[src/rtl/tt_sweep_pkg.sv]
// rtl/tt_sweep_pkg.sv - shared widths, state encoding and counter-width helper for the truth-table sweeper
package tt_sweep_pkg;

  localparam int N_IN_DEF        = 3;
  localparam int N_OUT_DEF       = 3;
  localparam int HOLD_CYCLES_DEF = 10;

  typedef enum logic [1:0] {
    IDLE  = 2'd0,
    DRIVE = 2'd1,
    DONE  = 2'd2
  } state_e;

  // One extra bit so HOLD_CYCLES-1 always fits, including HOLD_CYCLES == 1.
  function automatic int cnt_width(input int hold);
    return $clog2(hold) + 1;
  endfunction

endpackage

[src/rtl/tt_sweep_ctrl_if.sv]
// rtl/tt_sweep_ctrl_if.sv - host/unit-facing bundle of the sweep controller
interface tt_sweep_ctrl_if
  import tt_sweep_pkg::*;
#(
  parameter int N_IN  = N_IN_DEF,
  parameter int N_OUT = N_OUT_DEF
);

  logic             start;
  logic [N_IN-1:0]  stim;
  logic [N_OUT-1:0] resp;
  logic             busy;
  logic             done;
  logic [N_IN-1:0]  rd_addr;
  logic [N_OUT-1:0] rd_data;
  logic [N_OUT-1:0] sig;

  modport master (
    output start, resp, rd_addr,
    input  stim, busy, done, rd_data, sig
  );

  modport slave (
    input  start, resp, rd_addr,
    output stim, busy, done, rd_data, sig
  );

endinterface

[src/rtl/tt_hold_timer.sv]
// rtl/tt_hold_timer.sv - hold-window counter; last_o marks the final cycle of each window
module tt_hold_timer
  import tt_sweep_pkg::*;
#(
  parameter int HOLD_CYCLES = HOLD_CYCLES_DEF
) (
  input  logic clk,
  input  logic rst,
  input  logic clr_i,
  input  logic en_i,
  output logic last_o
);

  localparam int CW = cnt_width(HOLD_CYCLES);
  localparam logic [CW-1:0] LAST = CW'(HOLD_CYCLES - 1);

  logic [CW-1:0] count_q, count_d;

  assign last_o = (count_q == LAST);

  // Wraps to zero on the last cycle so consecutive windows need no reload.
  always_comb begin
    count_d = count_q;
    if (clr_i) begin
      count_d = '0;
    end else if (en_i) begin
      count_d = last_o ? '0 : count_q + 1'b1;
    end
  end

  always_ff @(posedge clk) begin
    if (rst) begin
      count_q <= '0;
    end else begin
      count_q <= count_d;
    end
  end

endmodule

[src/rtl/tt_sweep_ctrl.sv]
// rtl/tt_sweep_ctrl.sv - truth-table sweep stimulus/capture stage; TT_SWEEP_SIGNATURE_EN adds XOR response signature
module tt_sweep_ctrl
  import tt_sweep_pkg::*;
#(
  parameter int N_IN        = N_IN_DEF,
  parameter int N_OUT       = N_OUT_DEF,
  parameter int HOLD_CYCLES = HOLD_CYCLES_DEF
) (
  input logic           clk,
  input logic           rst,
  tt_sweep_ctrl_if.slave bus
);

  localparam int NVEC = 2 ** N_IN;
  localparam logic [N_IN:0] LAST_VEC = (N_IN + 1)'(NVEC - 1);

  state_e           state_q;
  logic [N_IN:0]    vec_q;
  logic [N_IN-1:0]  stim_q;
  logic             busy_q;
  logic             done_q;
  logic [N_OUT-1:0] table_q [NVEC];
  logic             win_last;

  tt_hold_timer #(
    .HOLD_CYCLES(HOLD_CYCLES)
  ) u_timer (
    .clk    (clk),
    .rst    (rst),
    .clr_i  (state_q != DRIVE),
    .en_i   (state_q == DRIVE),
    .last_o (win_last)
  );

  always_ff @(posedge clk) begin
    if (rst) begin
      state_q <= IDLE;
      vec_q   <= '0;
      stim_q  <= '0;
      busy_q  <= 1'b0;
      done_q  <= 1'b0;
      for (int i = 0; i < NVEC; i++) begin
        table_q[i] <= '0;
      end
    end else begin
      done_q <= 1'b0;
      case (state_q)
        IDLE: begin
          stim_q <= '0;
          busy_q <= 1'b0;
          if (bus.start) begin
            state_q <= DRIVE;
            vec_q   <= '0;
            busy_q  <= 1'b1;
          end
        end
        DRIVE: begin
          if (win_last) begin
            table_q[vec_q[N_IN-1:0]] <= bus.resp;
            if (vec_q == LAST_VEC) begin
              state_q <= DONE;
              stim_q  <= '0;
              busy_q  <= 1'b0;
              done_q  <= 1'b1;
            end else begin
              vec_q  <= vec_q + 1'b1;
              stim_q <= stim_q + 1'b1;
            end
          end
        end
        DONE: begin
          state_q <= IDLE;
          busy_q  <= 1'b0;
        end
        default: begin
          state_q <= IDLE;
          stim_q  <= '0;
          busy_q  <= 1'b0;
        end
      endcase
    end
  end

  assign bus.stim    = stim_q;
  assign bus.busy    = busy_q;
  assign bus.done    = done_q;
  assign bus.rd_data = table_q[bus.rd_addr];

`ifdef TT_SWEEP_SIGNATURE_EN
  logic [N_OUT-1:0] sig_q;

  // Accumulates on exactly the edges that write the table.
  always_ff @(posedge clk) begin
    if (rst) begin
      sig_q <= '0;
    end else if (state_q == IDLE && bus.start) begin
      sig_q <= '0;
    end else if (state_q == DRIVE && win_last) begin
      sig_q <= sig_q ^ bus.resp;
    end
  end

  assign bus.sig = sig_q;
`else
  assign bus.sig = '0;
`endif

endmodule
[src/flat_wrapper.sv]
// flat-port wrapper written by rule: the top's interface ports become plain ports
module tt_sweep_ctrl_flat import tt_sweep_pkg::*;
#(
  parameter int N_IN        = N_IN_DEF,
  parameter int N_OUT       = N_OUT_DEF,
  parameter int HOLD_CYCLES = HOLD_CYCLES_DEF
)
  (clk, rst, bus_start, bus_resp, bus_rd_addr, bus_stim, bus_busy, bus_done, bus_rd_data, bus_sig);
  tt_sweep_ctrl_if #(.N_IN(N_IN), .N_OUT(N_OUT)) bus_i ();
  input logic clk;
  input logic rst;
  input wire logic [$bits(bus_i.start)-1:0] bus_start;
  input wire logic [$bits(bus_i.resp)-1:0] bus_resp;
  input wire logic [$bits(bus_i.rd_addr)-1:0] bus_rd_addr;
  output wire logic [$bits(bus_i.stim)-1:0] bus_stim;
  output wire logic [$bits(bus_i.busy)-1:0] bus_busy;
  output wire logic [$bits(bus_i.done)-1:0] bus_done;
  output wire logic [$bits(bus_i.rd_data)-1:0] bus_rd_data;
  output wire logic [$bits(bus_i.sig)-1:0] bus_sig;
  assign bus_i.start = bus_start;
  assign bus_i.resp = bus_resp;
  assign bus_i.rd_addr = bus_rd_addr;
  assign bus_stim = bus_i.stim;
  assign bus_busy = bus_i.busy;
  assign bus_done = bus_i.done;
  assign bus_rd_data = bus_i.rd_data;
  assign bus_sig = bus_i.sig;
  tt_sweep_ctrl #(.N_IN(N_IN), .N_OUT(N_OUT), .HOLD_CYCLES(HOLD_CYCLES)) u_core (.clk(clk), .rst(rst), .bus(bus_i));
endmodule
[config.mk]
export PLATFORM = asap7
export DESIGN_NAME = tt_sweep_ctrl_flat
export DESIGN_NICKNAME = d
export VERILOG_FILES = /design/src/rtl/tt_sweep_pkg.sv /design/src/rtl/tt_sweep_ctrl_if.sv /design/src/rtl/tt_hold_timer.sv /design/src/rtl/tt_sweep_ctrl.sv /design/src/flat_wrapper.sv
export SDC_FILE = /design/constraint.sdc
export NUM_CORES = 1
export LEC_CHECK = 0
export BUFFER_PORTS_ARGS = -buffer_cell BUFx2_ASAP7_75t_R
export CAP_MARGIN = 20
export CORE_ASPECT_RATIO = 1.2
export CORE_MARGIN = 0.5
export CORE_UTILIZATION = 60
export CORNER = BC
export CTS_CLUSTER_SIZE = 28
export DETAILED_ROUTE_END_ITERATION = 10
export PLACE_DENSITY = 0.85
export RECOVER_POWER = 50
export SLEW_MARGIN = 30
export SYNTH_ARGS = -nofsm -noshare
export SYNTH_HDL_FRONTEND = slang
export SYNTH_SLANG_ARGS = --single-unit
[constraint.sdc]
# times in ps, capacitances in fF
create_clock -name clk -period 500 [get_ports clk]
set_input_delay 100 -clock clk [delete_from_list [all_inputs] [get_ports clk]]
set_output_delay 100 -clock clk [all_outputs]
set_load 0.5 [all_outputs]
==> flow_summary.toml, run 1 <==
[place]
gp_congestion = 0.560
dp_hpwl_um = 389
port_buffers = 16
dp.cells = 320

[cts]
post_cts_resized = 0
cts_tree = "built"
clk_latency_ps = 40
cts_inserted_buffers = 5
clock_sinks = 40
hold_buffers = 0
cts.clk_slew.worst_paths_ps = 26
cts_setup_buffers = 0
clockBufferDepth = 2
cts_htree_levels = 2
cts_root_buf = "BUFx2"

[floorplan]
core_um2 = 54.7
dieWidth_um = 7.84
start_util = 0.617
io_pins = 20
rows = 30
die_h_um = 9.21
die_area_um2 = 72.2

[sta]
finClkSkew_ps = 4.44
worst_pin_slew_ps = 130
drv_slew = 0
fin_crit_sh = 0.653
fin_crit_ps = 327
hold_violations = 0
max_slew_margin = 0.594
clock.fmax_ghz = 3.06
setup_viol = 0
hold_slack_ps = 46.6
rsz0062_at_grt = "no"
fin_setup_tns_ps = 0

[drt]
drt_pass1_iterations = 3
wl_per_cell_um = 1.58
routed_wl_um = 519
num_vias = 2230
drt_iter0_drc = 105
drcViolationCount = 0
viasPerCell = 6.80
postRouteAntennaNets = 0

[cells_and_area]
syn2layout_area_growth_pct = 5.71
final_cells = 328
nets = 276
drive_above_1_share = 0.328
utilization = 0.652
antenna_cells = 0

[synthesis]
synthTopCellsByCount = "DFFHQNx1, NOR2x1, INVx1, OA21x2, NAND2x1"
synth.area.top_cells = "DFFHQNx1, NOR2x1, OA21x2"
synth_top_area_cell = "DFFHQNx1"
synth_compound_area_frac = 0.216
postSynth.asyncResetShare = 0
avgSynthCellArea_um2 = 0.128
synthAdderAreaFrac = 0
ys_seq_elements = 40
synth_most_common_cell = "DFFHQNx1"
yosys_warnings = 1
synth_xor_area_frac = 0.00952
syn_inst = 263
synth_area_um2 = 33.7
synthDistinctLibCells = 37
synthSimpleGateAreaFrac = 0.332
synth_ff_type = "DFFHQNx1"
ys_seq_area_frac = 0.346
synth_top_area_frac = 0.346
synth_comb_area_leader = "simple AND/OR/NAND/NOR gates"

[setup_path]
r2r_setup_slack_ps = 285
cp.required_ps = 400
worstSetupPathType = "in -> out"
rr_endpoint = "u_core.table_q[7][2]"
rr_worst_depth = 4
start_kind = "input port"
r2r-start = "u_core.state_q[0]"
cp_max_fo = 13
worstPathArrival_ps = 227
crit_path_end_kind = "output port"

[power]
p_clk_frac = 0.377
pwr-share-comb = 0.096
p_switching_uw = 54.5
pwr_density_cell_nw_per_um2 = 6520
intPower_uw = 178
swShare = 0.235
vdd_drop_max_uv = 1870
p_seq_frac = 0.527
p_total_uw = 232
power_leakage_nw = 22.1

[global_route]
grt_pass1_vias = 2060
overflow = 0
grt_max_degree = 32
grt_pass1_wl_um = 858
grt_use_total = 0.0932

[min_path]
hp-start = "u_core.table_q[1][2]"
min_to = "u_core.table_q[1][2]"
hold_class = "reg -> reg"
hold_depth = 2

[outcome]
outcome = "completed"

[run]
maxCapViolCount = 0
-- worst max path at each step --
stage,from,endpoint,cells after the start
global route,bus_rd_addr[1],bus_rd_data[2],6
CTS,bus_rd_addr[1],bus_rd_data[1],6
detailed placement,bus_rd_addr[1],bus_rd_data[1],6
global placement,bus_rd_addr[1],bus_rd_data[1],6
floorplan,bus_rd_addr[0],bus_rd_data[0],6
finish,bus_rd_addr[1],bus_rd_data[1],6
-- area by class of cell --
cell class,instances,area [µm²]
fill,311,19.0
multi-input combinational,177,18.8
sequential,40,11.7
tap,60,1.75
timing repair buffer,16,1.17
inverter,24,1.15
clock buffer,8,0.991
tie,3,0.131
-- power by group through the flow --
stage | Sequential [mW] | Combinational (mW) | Clock, mW
final | 0.122 | 0.0223 | 0.0876
after global routing | 0.122 | 0.0233 | 0.0914
after floorplan | 0.126 | 0.0206 | 0
after global placement | 0.127 | 0.0221 | 0
after CTS | 0.122 | 0.0223 | 0.0876
after detailed placement | 0.127 | 0.0223 | 0
-- per-layer routing --
layer | vias to the layer above | global-route usage | wire length [µm]
M1 | 938 | - | -
M2 | 1193 | 0.190 | 204
M3 | 81 | 0.208 | 278
M4 | 18 | 0.0204 | 24
M5 | 0 | 0.0306 | 12
M6 | 0 | 0 | 0
M7 | - | 0 | 0
-- critical path, cell delays in order --
cell and delay (ps):
BUFx2 22, INVx1 23, OA211x2 33, OR3x1 21, OA21x2 13, BUFx2 12
-- logic make-up (layout without fill, tap and decap cells) --
| group | after synthesis | count (layout) |
|---|---|---|
| AND/OR/NAND/NOR | 113 | 113 |
| buffers and inverters | 45 | 48 |
| AO/OA/AOI/OAI | 62 | 62 |
| other | 1 | 3 |
| XOR/XNOR | 2 | 2 |
| flip-flops | 40 | 40 |
-- cell usage in the layout, fill, tap and decap left out, drive strengths merged --
master / synthesis / routed
OR5: 10 / 10
OR4: 7 / 7
XOR2: 2 / 2
TIELO: 1 / 3
INV: 24 / 24
OA221: 1 / 1
AND5: 8 / 8
AO22: 1 / 1
AND4: 9 / 9
AO31: 2 / 2
AOI221: 2 / 2
OA21: 19 / 19
OAI21: 5 / 5
OR2: 7 / 7
AOI211: 1 / 1
AO21: 17 / 17
AO211: 2 / 2
NAND2: 18 / 18
AND2: 8 / 8
NAND3: 1 / 1
DFFHQN: 40 / 40
NOR2: 27 / 27
OR3: 7 / 7
OA211: 12 / 12
BUF: 21 / 24
AND3: 11 / 11
-- state kept, by name (all words and copies together) (netlist names) --
signal and cells:
u_core.state_q 2, u_core.u_timer.count_q 5, u_core.bus.busy 1, u_core.table_q 24, u_core.bus.stim 3, u_core.bus.done 1
u_core.vec_q 4
-- per-stage QoR --
stage	worst slack, ps	area [µm²]
6_report	173	35.6
5_1_grt	170	35.6
4_1_cts	175	35.7
3_5_place_dp	175	34.7
3_3_place_gp	177	34.7
2_1_floorplan	192	33.8
Power figures use the tool's default switching activity.
==> inputs of run 2 (changes only) <==
--- a/config.mk
+++ b/config.mk
@@ -5,6 +5,7 @@
 export SDC_FILE = /design/constraint.sdc
 export NUM_CORES = 1
 export LEC_CHECK = 0
+export ABC_AREA = 1
 export BUFFER_PORTS_ARGS = -buffer_cell BUFx2_ASAP7_75t_R
 export CAP_MARGIN = 20
 export CORE_ASPECT_RATIO = 1.2
@@ -13,7 +14,7 @@
 export CORNER = BC
 export CTS_CLUSTER_SIZE = 28
 export DETAILED_ROUTE_END_ITERATION = 10
-export PLACE_DENSITY = 0.85
+export PLACE_DENSITY = 0.86
 export RECOVER_POWER = 50
 export SLEW_MARGIN = 30
 export SYNTH_ARGS = -nofsm -noshare
==> constraint.sdc (replaced) <==
# times in ps, capacitances in fF
create_clock -name clk -period 325 [get_ports clk]
set_input_delay 65 -clock clk [delete_from_list [all_inputs] [get_ports clk]]
set_output_delay 65 -clock clk [all_outputs]
set_load 0.5 [all_outputs]
==> run 2 against run 1 <==
  * Synthesized area fell by 4.6%
  * Die area fell by 4.0%
  * Critical path depth grew 1
  * Combinational power rose by 69%
  * Critical path type unchanged
==> flow_summary.toml, run 2 <==
[outcome]
outcome = "completed"

[synthesis]
syn_inst = 244
synth_ff_type = "DFFHQNx1"
synth.area.top_cells = "DFFHQNx1, NAND3x1, OAI21x1"
synthTopCellsByCount = "DFFHQNx1, AO21x1, OAI21x1, NAND3x1, INVx1"
synth_top_area_cell = "DFFHQNx1"
synth_xor_area_frac = 0.0150
synth_top_area_frac = 0.363
synth_compound_area_frac = 0.277
avgSynthCellArea_um2 = 0.132
synthAdderAreaFrac = 0
ys_seq_elements = 40
synth_area_um2 = 32.2
yosys_warnings = 1
synthDistinctLibCells = 24
synthSimpleGateAreaFrac = 0.274
synth_comb_area_leader = "compound AO/OA/AOI/OAI gates"
postSynth.asyncResetShare = 0
synth_most_common_cell = "DFFHQNx1"
ys_seq_area_frac = 0.363

[drt]
top_layer = "M5"
viasPerCell = 6.40
drt_iter0_drc = 24
route.m3.wl_um = 258
num_vias = 2055
postRouteAntennaNets = 0
wl_per_cell_um = 1.46
routed_wl_um = 469
wl_m2_um = 179
drt_pass1_iterations = 3
drcViolationCount = 0
m4_length_um = 22

[place]
port_buffers = 16
gp_congestion = 0.512
dp_hpwl_um = 376

[sta]
fin_crit_sh = 0.810
rsz0062_at_grt = "no"
worst_pin_slew_ps = 102
max_slew_margin = 0.680
fin_crit_ps = 263
fin_setup_tns_ps = 0
drv_slew = 0
finClkSkew_ps = 3.72
clock.fmax_ghz = 3.80
hold_violations = 0
setup_viol = 0

[cells_and_area]
final_cell_mix = "DFFHQNx1, AO21x1, OAI21x1"
nets = 271
top_regs = "u_core.table_q x24, u_core.u_timer.count_q x5, u_core.vec_q x4"
regMostFlops = "u_core.table_q"
largest_reg_flops = 24
syn2layout_area_growth_pct = 9.29
drive_above_1_share = 0.160
antenna_cells = 0
num-fill-cells = 259
layout.cells.most_common = "DFFHQNx1"

[setup_path]
setup.worst_path.start = "bus_rd_addr[0]"
crit_path_frequent_cell = "AO21x1"
worstPathArrival_ps = 198
rr_endpoint = "u_core.table_q[0][2]"
cp_max_fo = 13
r2r_setup_slack_ps = 84
crit_buf_inv = 3
crit_chain = "BUFx2 -> INVx1 -> AO21x1 -> AO21x1 -> AO21x1 -> NAND2x1 -> BUFx2"
cp.depth = 7
cpPeakStageDelay_ps = 31
r2r-start = "u_core.state_q[0]"
crit_end = "bus_rd_data[0]"
crit_path_end_kind = "output port"
crit_family = "buffers and inverters"
cp_slowest_cell = "INVx1"
cp.required_ps = 260
worstSetupPathType = "in -> out"
start_kind = "input port"
rr_worst_depth = 7

[global_route]
grt_use_total = 0.0900
overflow = 0
grt_pass1_vias = 1882
grt_max_degree = 15
grt_pass1_wl_um = 784

[cts]
clk_latency_ps = 40
clock_sinks = 40
cts_htree_levels = 2
post_cts_resized = 0
cts_inserted_buffers = 5
cts_tree = "built"
clockBufferDepth = 2
cts.clk_slew.worst_paths_ps = 27
hold_buffers = 0
cts_setup_buffers = 0
cts_root_buf = "BUFx2"

[floorplan]
die_area_um2 = 69.3
rows = 29
start_util = 0.618
core_um2 = 52.0
dieWidth_um = 7.68
io_pins = 20
die_h_um = 9.02

[power]
power_leakage_nw = 20.2
pwr_density_cell_nw_per_um2 = 9210
vdd_drop_max_uv = 2280
p_total_uw = 324

[run]
maxCapViolCount = 0

[min_path]
hold_class = "reg -> reg"
## run 2: cell types whose count changed after synthesis, sizes merged, moves of 11 or more
cell and delta:
NOR2 -12, AO21 +22, NAND3 +26, OAI21 +27
OA21 -16, OA211 -11
## run 2: worst min path at each step
stage / cells past startpoint / endpoint / start
5_1_grt: 1 / u_core.table_q[0][2] / u_core.table_q[0][2]
6_report: 1 / u_core.table_q[0][2] / u_core.table_q[0][2]
3_3_place_gp: 1 / u_core.table_q[0][1] / u_core.table_q[0][1]
3_5_place_dp: 1 / u_core.table_q[0][2] / u_core.table_q[0][2]
2_1_floorplan: 1 / u_core.table_q[4][2] / u_core.table_q[4][2]
4_1_cts: 1 / u_core.table_q[0][2] / u_core.table_q[0][2]
## run 2: metrics by stage
step	utilization	instances	area [µm²]	hold slack, ps	setup WS [ps]
detailed placement	0.667	313	34.7	34.7	63.1
CTS	0.680	321	35.4	35.5	62.9
global route	0.676	321	35.2	36.4	55.8
finish	0.676	321	35.2	35.6	61.6
global placement	0.667	313	34.7	34.7	65.4
floorplan	-	246	32.3	33.4	111
## run 2: final cells by class
type	instances	area, µm²	share of cell area
well taps	58	1.69	0.0481
clock buffers	7	0.598	0.0170
repair buffers	21	1.72	0.0489
clock inverters	1	0.0729	0.00207
inverters	28	1.25	0.0357
flip-flops and latches	40	11.7	0.332
multi-input cells	163	18.0	0.513
tie cells	3	0.131	0.00373
## run 2: power breakdown
part	internal (mW)	total, mW	switching (mW)
combinational	0.0134	0.0376	0.0241
sequential	0.186	0.187	0.00106
clock	0.0373	0.0994	0.0621
total	0.236	0.324	0.0873
## run 2: per-layer routing
| layer | global-route usage | up-vias |
|---|---|---|
| M2 | 0.179 | 1136 |
| M7 | 0 | - |
| M6 | 0 | 0 |
| M1 | - | 852 |
| M5 | 0.0266 | 0 |
| M4 | 0.0245 | 14 |
| M3 | 0.203 | 53 |
## run 2: cell families after synthesis
family | count (synthesis)
buffers and inverters | 40
AND/OR/NAND/NOR | 74
other | 1
XOR/XNOR | 3
AO/OA/AOI/OAI | 86
flip-flops | 40
